<file path="src/rtl/tl_pkg.sv">
// tl_pkg: TileLink opcodes, size encoding and store-buffer entry type
package tl_pkg;
  localparam logic [2:0] TL_PUT_FULL    = 3'd0;
  localparam logic [2:0] TL_PUT_PARTIAL = 3'd1;
  localparam logic [2:0] TL_ACCESS_ACK  = 3'd0;
  localparam int DW_W = 61;
  typedef enum logic [1:0] {SZ_B, SZ_H, SZ_W, SZ_D} size_e;
  typedef struct packed {
    logic            valid;
    logic [DW_W-1:0] dw_addr;
    logic [7:0]      mask;
    logic [63:0]     data;
  } sb_entry_t;
endpackage

</file>
<file path="src/rtl/sb_lane_align.sv">
// sb_lane_align: byte-offset/size to lane byte mask and bit shift
module sb_lane_align
  import tl_pkg::*;
(
  input  logic [2:0] off,
  input  logic [1:0] size,
  output logic [7:0] mask,
  output logic [5:0] shift
);
  logic [7:0] base;
  always_comb begin
    base  = (size == SZ_D) ? 8'hff : (size == SZ_W) ? 8'h0f : (size == SZ_H) ? 8'h03 : 8'h01;
    mask  = base << off;
    shift = {off, 3'b000};
  end
endmodule

</file>
<file path="src/rtl/ma_store_buffer.sv">
// ma_store_buffer: post-commit store buffer with load forwarding and in-order TileLink drain
// st_*: committed store in; ld_*/fwd_*/ld_stall: load forwarding; a_*/d_*: TileLink master; empty: drained
module ma_store_buffer
  import tl_pkg::*;
#(
  parameter int DEPTH  = 4,
  parameter int ADDR_W = 64
) (
  input  logic              clk,
  input  logic              rst_n,
  input  logic              clear,
  input  logic              st_valid,
  input  logic [ADDR_W-1:0] st_addr,
  input  logic [1:0]        st_size,
  input  logic [63:0]       st_data,
  output logic              st_ready,
  input  logic              ld_valid,
  input  logic [ADDR_W-1:0] ld_addr,
  input  logic [1:0]        ld_size,
  output logic              fwd_hit,
  output logic [63:0]       fwd_data,
  output logic              ld_stall,
  output logic              empty,
  output logic              a_valid,
  input  logic              a_ready,
  output logic [2:0]        a_opcode,
  output logic [2:0]        a_size,
  output logic [ADDR_W-1:0] a_address,
  output logic [7:0]        a_mask,
  output logic [63:0]       a_data,
  input  logic              d_valid,
  output logic              d_ready,
  input  logic [2:0]        d_opcode
);
  localparam int PW = $clog2(DEPTH);
  localparam logic [PW:0] FULL = (PW+1)'(DEPTH);
  typedef enum logic [1:0] {S_IDLE, S_REQ, S_WAIT} state_e;
  state_e          state, state_nxt;
  sb_entry_t       ent [DEPTH];
  logic [PW-1:0]   head, tail, yng, idx;
  logic [PW:0]     cnt, cnt_nxt;
  logic [7:0]      st_mask, ld_mask, cov;
  logic [5:0]      st_sh, ld_sh;
  logic [63:0]     st_bm, ld_bm, st_lane, fwd_raw;
  logic [DW_W-1:0] st_dw, ld_dw;
  logic            enq, merge, push, pop;
  sb_lane_align u_st_align (.off(st_addr[2:0]), .size(st_size), .mask(st_mask), .shift(st_sh));
  sb_lane_align u_ld_align (.off(ld_addr[2:0]), .size(ld_size), .mask(ld_mask), .shift(ld_sh));
  always_comb begin
    for (int b = 0; b < 8; b++) begin
      st_bm[8*b +: 8] = {8{st_mask[b]}};
      ld_bm[8*b +: 8] = {8{ld_mask[b]}};
    end
  end
  assign st_dw    = DW_W'(st_addr[ADDR_W-1:3]);
  assign ld_dw    = DW_W'(ld_addr[ADDR_W-1:3]);
  assign st_lane  = (st_data << st_sh) & st_bm;
  assign yng      = tail - PW'(1);
  assign st_ready = cnt != FULL;
  assign enq      = st_valid & st_ready & ~clear;
  // the head is frozen once the drain FSM has picked it up, so it never absorbs a merge
  assign merge    = enq & ent[yng].valid & (ent[yng].dw_addr == st_dw) & ~((state != S_IDLE) & (yng == head));
  assign push     = enq & ~merge;
  assign pop      = (state == S_WAIT) & d_valid & (d_opcode == TL_ACCESS_ACK);
  assign cnt_nxt  = cnt + {{PW{1'b0}}, push} - {{PW{1'b0}}, pop};
  assign empty    = (cnt == '0) & (state == S_IDLE);
  always_ff @(posedge clk or negedge rst_n) begin
    if (!rst_n) begin
      state <= S_IDLE;
      head  <= '0;
      tail  <= '0;
      cnt   <= '0;
      for (int i = 0; i < DEPTH; i++) ent[i] <= '0;
    end else begin
      state <= state_nxt;
      cnt   <= cnt_nxt;
      if (pop) begin
        ent[head].valid <= 1'b0;
        head            <= head + PW'(1);
      end
      if (push) begin
        ent[tail] <= '{1'b1, st_dw, st_mask, st_lane};
        tail      <= tail + PW'(1);
      end
      if (merge) begin
        ent[yng].mask <= ent[yng].mask | st_mask;
        ent[yng].data <= (ent[yng].data & ~st_bm) | st_lane;
      end
    end
  end
  // looking at next count lets a fresh store or a pop-with-more-pending go straight to REQ
  always_comb begin
    state_nxt = (state == S_IDLE) ? ((cnt_nxt != '0) ? S_REQ : S_IDLE) :
                (state == S_REQ)  ? (a_ready ? S_WAIT : S_REQ) :
                pop ? ((cnt_nxt != '0) ? S_REQ : S_IDLE) : S_WAIT;
  end
  always_comb begin
    a_valid   = state == S_REQ;
    d_ready   = state == S_WAIT;
    a_opcode  = a_valid ? ((ent[head].mask == 8'hff) ? TL_PUT_FULL : TL_PUT_PARTIAL) : 3'd0;
    a_size    = a_valid ? 3'd3 : 3'd0;
    a_address = a_valid ? {ent[head].dw_addr[ADDR_W-4:0], 3'b000} : '0;
    a_mask    = a_valid ? ent[head].mask : 8'h00;
    a_data    = a_valid ? ent[head].data : 64'h0;
  end
  // walk oldest to youngest so the youngest covering entry wins each byte
  always_comb begin
    cov     = '0;
    fwd_raw = '0;
    idx     = '0;
    for (int k = 0; k < DEPTH; k++) begin
      idx = head + PW'(k);
      for (int b = 0; b < 8; b++) begin
        if (ent[idx].valid && ent[idx].dw_addr == ld_dw && ent[idx].mask[b]) begin
          cov[b]            = 1'b1;
          fwd_raw[8*b +: 8] = ent[idx].data[8*b +: 8];
        end
      end
    end
    cov      = cov & ld_mask;
    fwd_hit  = ld_valid & (cov == ld_mask);
    ld_stall = ld_valid & (|cov) & (cov != ld_mask);
    fwd_data = ld_valid ? ((fwd_raw & ld_bm) >> ld_sh) : 64'h0;
  end
endmodule

</file>
<file path="config.mk">
export PLATFORM = asap7
export DESIGN_NAME = ma_store_buffer
export DESIGN_NICKNAME = d
export VERILOG_FILES = /design/src/rtl/tl_pkg.sv /design/src/rtl/sb_lane_align.sv /design/src/rtl/ma_store_buffer.sv
export SDC_FILE = /design/constraint.sdc
export NUM_CORES = 2
export LEC_CHECK = 0
export ABC_CLOCK_PERIOD_IN_PS = 1510
export CAP_MARGIN = 20
export CORE_MARGIN = 1
export CORE_UTILIZATION = 70
export CORNER = BC
export DETAILED_ROUTE_END_ITERATION = 7
export DONT_BUFFER_PORTS = 1
export PLACE_DENSITY = 0.89
export SLEW_MARGIN = 40
export SYNTH_ARGS = -nofsm -noshare
export SYNTH_HDL_FRONTEND = slang
export SYNTH_SLANG_ARGS = --single-unit
</file>
<file path="constraint.sdc">
# times in ps, capacitances in fF
create_clock -name clk -period 1510 [get_ports clk]
set_clock_uncertainty 10 [all_clocks]
set_input_delay 302 -clock clk [delete_from_list [all_inputs] [get_ports clk]]
set_output_delay 302 -clock clk [all_outputs]
set_load 2 [all_outputs]
</file>
Word level (Yosys, flattened, before mapping)
Index checks and enable logic that the tools add are counted.

Input bits: 206. Bits in registers: 545. Output and inout port bits: 212. Logic and storage cells: 244.

Equality and inequality tests: 18. Add/sub/neg operators: 7. Shift operators: 4. Bitwise gates (word level): 29. Multiplexer cells: 112. Magnitude comparators: 9. Reductions and logical operators: 45.

Operators with widths (number): $bwmux W536 (4); $mux W134 (12); $mux W536 (3); $bmux W134 S2 (5); $demux W134 S2 (4); $eq A61 B61 Y1 (5); $mux W8 (37); $mux W64 (4); $and A64 B64 Y64 (3); $mux W72 (1); $not A64 Y64 (1); $or A64 B64 Y64 (1); $shl A64 B6 Y64 (1); $shr A64 B6 Y64 (1); $logic_and A1 B1 Y1 (39); $mux W1 (35); $ge A3 B3 Y1 const B (6); $not A2 Y3 (6); $shl A8 B3 Y8 (2); $mux W2 (7); $and A1 B1 Y1 (13); $eq A2 B2 Y1 const B (5); $lt A3 B1 Y1 const B (3); $and A8 B8 Y8 (1); 18 further kinds (25).

Depth between registers and ports, before layout
Depth in word-level cells: 17. Mapped depth: 20.

Hierarchy
A second synthesis with hierarchy kept.

Cell total of the unflattened synthesis: 9491. Area total of the unflattened synthesis: 1072.461 um^2.

By module, submodules not included: ma_store_buffer (cells an instance 9415, instances 1, seq. area each 206.599 um^2, area an instance 1065.142 um^2); sb_lane_align (cells an instance 38, instances 2, seq. area each 0.000 um^2, area an instance 3.660 um^2).

Least setup slack after synthesis
OpenSTA, ideal clock, no wires.

Path kind: input to output. From: in ld_addr[39]. To: out fwd_data[7]. Stages on the path: 15. Buffers on the path: 2. Path slack: 543.7 ps. Arrival time: 654.3 ps. Path through: BUFx2 INVx1 NAND2x1 NOR2x1 OR5x1 OR5x1 OR5x2 OR5x1 BUFx3 AND2x2 AO221x1 AO22x2 AOI22x1 AOI21x1 OA221x2.

Cells in the longest elaborated chain, start to end: 10. Elaborated cells between the ends (all ways): 75.

Ends and longest elaborated chain: start, declared (line ma_store_buffer.sv:18) `input logic [ADDR_W-1:0] ld_addr,`; $eq A61 B61 Y1 (line ma_store_buffer.sv:114) `if (ent[idx].valid && ent[idx].dw_addr == ld_dw && ent[idx].mask[b]) begin`; $logic_and A1 B1 Y1 (2 in a row) (line ma_store_buffer.sv:114); $mux W8 (4 in a row) (line ma_store_buffer.sv:114); $and A64 B64 Y64 (*) (line ma_store_buffer.sv:123) `fwd_data = ld_valid ? ((fwd_raw & ld_bm) >> ld_sh) : 64'h0;`; $shr A64 B6 Y64 (*) (line ma_store_buffer.sv:123); $mux W64 (*) (line ma_store_buffer.sv:123); end, declared (line ma_store_buffer.sv:21) `output logic [63:0] fwd_data,`.

Every way passes the cells marked *; elsewhere a longest branch is shown, timed or not.

Final worst setup path
From: reg head[0]. To: out fwd_data[9].

Cells in the longest elaborated chain, start to end: 14. Elaborated cells between the ends (all ways): 94.

Ends and longest elaborated chain: start, declared (line ma_store_buffer.sv:40) `logic [PW-1:0] head, tail, yng, idx;`; start signal, assigned (line ma_store_buffer.sv:79) `head <= head + PW'(1);`; $add A2 B1 Y2 / $not A2 Y3 (equally long branches) (line ma_store_buffer.sv:112, ma_store_buffer.sv:114, ma_store_buffer.sv:116); $not A2 Y3 (not written as such) / $bmux W134 S2 (equally long branches) (line ma_store_buffer.sv:114, ma_store_buffer.sv:116); $bmux W134 S2 / $mux W134 (equally long branches) (line ma_store_buffer.sv:114, ma_store_buffer.sv:116); $mux W134 (not written as such) (line ma_store_buffer.sv:116) `fwd_raw[8*b +: 8] = ent[idx].data[8*b +: 8];`; $mux W134 (not written as such) / $eq A61 B61 Y1 (equally long branches) (line ma_store_buffer.sv:116, ma_store_buffer.sv:114); $eq A61 B61 Y1 / $logic_and A1 B1 Y1 (equally long branches) (line ma_store_buffer.sv:114); $logic_and A1 B1 Y1 (line ma_store_buffer.sv:114); $logic_and A1 B1 Y1 / $mux W8 (equally long branches) (line ma_store_buffer.sv:114); $mux W8 (3 in a row) (line ma_store_buffer.sv:114); $and A64 B64 Y64 (*) (line ma_store_buffer.sv:123); $shr A64 B6 Y64 (*) (line ma_store_buffer.sv:123); $mux W64 (*) (line ma_store_buffer.sv:123).

Every way passes the cells marked *; elsewhere a longest branch is shown, timed or not. The select of a mux whose other input is x is not followed.

==> reports/qor.yml <==
status: "finished, final reports clean"
hold_slack_ps: 28.5
layout_commonest_cell: "AO21x1_ASAP7_75t_R"
drt_iter0_drc: 3977
via_count: 86943
grt_pass1_wl_um: 46600
fin_crit_ps: 1192
worst_skew_pair.late_latency_ps: 90
die_width_um: 38.1
design.die.area_um2: 1450
power_switching_mw: 3.28
power_report.internal_total_mw: 3.16
io_pins: 418
hold_viol_final: 0
drt_pre_antenna_iters: 5
cp_max_fo: 84
area_delta_synth_final_pct: 1.72
start_util_pct: 70.4
dp.cells: 8293
share_of_power_burned_in_the_clock_network_pct: 6.7
placementRows: 133
yosys_register_bits: 545
power_switching_share_pct: 50.9
power_mw: 6.44
grt_pass1_vias: 69514
max-clock-path-buffers: 3
number_of_standard_cells_in_the_layout_taps_in_and_fillers_out: 8370
crit_path_end_kind: "primary output"
cts_resized: 0
post_synth_design_cell_area_um2: 912
groute.usage.overall_pct: 26.9
synthesis.area_per_instance_um2: 0.114
p_seq_share_pct: 18.6
grt_max_degree: 142
rr_worst_depth: 14
placed_cell_area_um2: 909
cap_viol_max_count: 0
layout-drive-gt1-share_pct: 28.6
holdBufCountCts: 0
synth.yosys.seq_area_share_pct: 22.6
static_leakage_nw: 549
drc: 0
rsz0062_at_grt: "false"
via_density_per_instance: 10.4
yosys.cell_types.count: 53
final_area_um2: 928
port_buffers: 0
r2r_setup_slack_ps: 745
worst_r2r_startpoint: "tail[1]$_DFFE_PN0P_"
pre_cts_slack_ps: 477
nets: 8221
combinationalPowerShare_pct: 74.7
dieHeight_um: 38.1
area_inside_the_core_boundary_um2: 1300
hpwl_after_dpl_um: 26300
synth_cells: 7999
min_path_cells: 1
total_congestion_overflow: 0
path_clk_slew_ps: 22
worst_ir_drop_vdd_v: 0.00314
worstHoldStart: "ent[168]$_DFF_PN0_"
cts_tree: "built"
setup_total_negative_slack_ps: 0
cp.arrival_ps: 880
sequential_cell_area_um2: 207
utilization_pct: 71.6
tritoncts_buffers: 30
multiInputGateArea_um2: 627
cts.sink_count: 545
worst-endpoint-required_ps: 1198
report.final.slew_viol_count: 0
number_of_setup_violations_in_the_final_report: 0
drt-total-wl_um: 34400
gp_congestion: 0.859
setup.worst_path.class: "register to primary output"
drt.antenna.violating_nets: 0
postCtsSetupRepairBufs: 0
yosysTopAreaCellShare_pct: 22.6
synth_top_area_cell: "DFFASRHQNx1_ASAP7_75t_R"
timing.max_slew.rel_slack_pct: 14.1
hold_end: "ent[168]$_DFF_PN0_"
final_cell_mix: "AO21x1_ASAP7_75t_R (1263), AND2x2_ASAP7_75t_R (884), NAND2x1_ASAP7_75t_R (796)"
wl_per_cell_um: 4.11
max_freq_mhz: 839
htree_levels: 1
final.fill_count: 6565
startpoint_type: "register"
post-route-period-util_pct: 78.9
diodes: 0
synth-warning-count: 1
tightest_slew_ps: 275
clock_tree.root_cell: "BUFx8_ASAP7_75t_R"
power_per_cell_area_nw_per_um2: 6940
final_critical_path_setup_slack_ps: 318
synth.top_cells.by_area: "DFFASRHQNx1_ASAP7_75t_R (23%), AO21x1_ASAP7_75t_R (12%), AND2x2_ASAP7_75t_R (8.5%)"
crit-reg2reg-capture: "ent[89]$_DFF_PN0_"
hold_path_class: "register to register"
[worst max-delay path: stages, from the launching register on]
cell and delay (ps):
DFFASRHQNx1_ASAP7_75t_R 106, BUFx3_ASAP7_75t_R 71, BUFx6f_ASAP7_75t_R 31, BUFx16f_ASAP7_75t_R 17, BUFx16f_ASAP7_75t_R 35, NAND2x2_ASAP7_75t_R 31, OAI21x1_ASAP7_75t_R 18, AO32x1_ASAP7_75t_R 30
OR5x1_ASAP7_75t_R 47, OR5x1_ASAP7_75t_R 37, OR5x2_ASAP7_75t_R 58, OR5x1_ASAP7_75t_R 72, AND4x2_ASAP7_75t_R 35, NAND2x1_ASAP7_75t_R 10, OA211x2_ASAP7_75t_R 22, AOI211x1_ASAP7_75t_R 13
AO222x2_ASAP7_75t_R 37, AO22x1_ASAP7_75t_R 24
[worst max path at each step]
stage | start | to | slack (ps) | depth (start not counted)
final | head[0]$_DFFE_PN0P_ | fwd_data[9] | 318 | 17
after CTS | head[0]$_DFFE_PN0P_ | fwd_data[15] | 385 | 15
after global routing | head[0]$_DFFE_PN0P_ | fwd_data[9] | 351 | 17
after detailed placement | head[0]$_DFFE_PN0P_ | fwd_data[15] | 477 | 15
after global placement | head[0]$_DFFE_PN0P_ | fwd_data[9] | 484 | 15
after floorplan | ld_addr[39] | fwd_data[7] | 544 | 15
[cells in the mapped netlist, drive strengths merged]
cell and instances:
AND4 46, AOI21 135, AND3 88, OA33 10, AO21 1264, AO31 4, AO22 340, NAND3 27
OR4 105, TIEHI 1, NOR3 38, AND5 32, OR3 116, INV 645, OA222 10, XOR2 26
OA31 9, AO32 141, OAI21 115, BUF 667, AO221 57, OAI22 81, OA21 478, FA 1
OR5 72, OA22 18, AO222 7, OR2 113, XNOR2 91, AO211 19, OA211 448, AOI221 7
DFFASRHQN 545, AND2 884, NAND2 798, AOI211 44, NOR2 460, AOI22 51, OA221 5, TIELO 1
[logic make-up (layout without fill, tap and decap cells)]
family | after synthesis | in the layout | share of synthesized area (%)
adders and majority gates | 1 | 1 | 0.0224
and+or+nand+nor | 2779 | 2779 | 27.8
buffers and inverters | 1312 | 801 | 8.67
other | 2 | 551 | 0.00959
DFF | 545 | 545 | 22.6
xor gates and xnor gates | 117 | 117 | 2.06
AOI/OAI and AO/OA | 3243 | 3243 | 38.8
[registers in the layout (all words and copies together), names as in the netlist]
register and count:
ent 536, cnt 3, head 2, state 2
tail 2
[per-layer routing]
layer	wire length, µm	vias up	global-route usage (%)
M2	7520	43137	54.4
M3	13200	13104	43.7
M6	590	34	0.879
M1	-	27821	-
M7	18	-	0
M4	11000	2280	29.0
M5	2040	567	7.98
[power by group through the flow]
stage	clock network, mW	registers (mW)	logic [mW]
5_1_grt	0.437	1.20	4.80
6_report	0.431	1.20	4.81
4_1_cts	0.422	1.18	4.55
3_3_place_gp	0	1.18	4.47
2_1_floorplan	0	1.09	3.90
3_5_place_dp	0	1.19	4.54
[area by class of cell]
cell class                      instances  area share (%)
Tie cell                              551            2.60
Sequential cell                       545            22.3
Timing Repair Buffer                  101            2.03
Multi-Input combinational cell       6140            67.6
Clock buffer                           44            1.22
Tap cell                              333            1.05
Clock inverter                         11           0.182
Inverter                              645            3.06
Power figures use the tool's default switching activity.
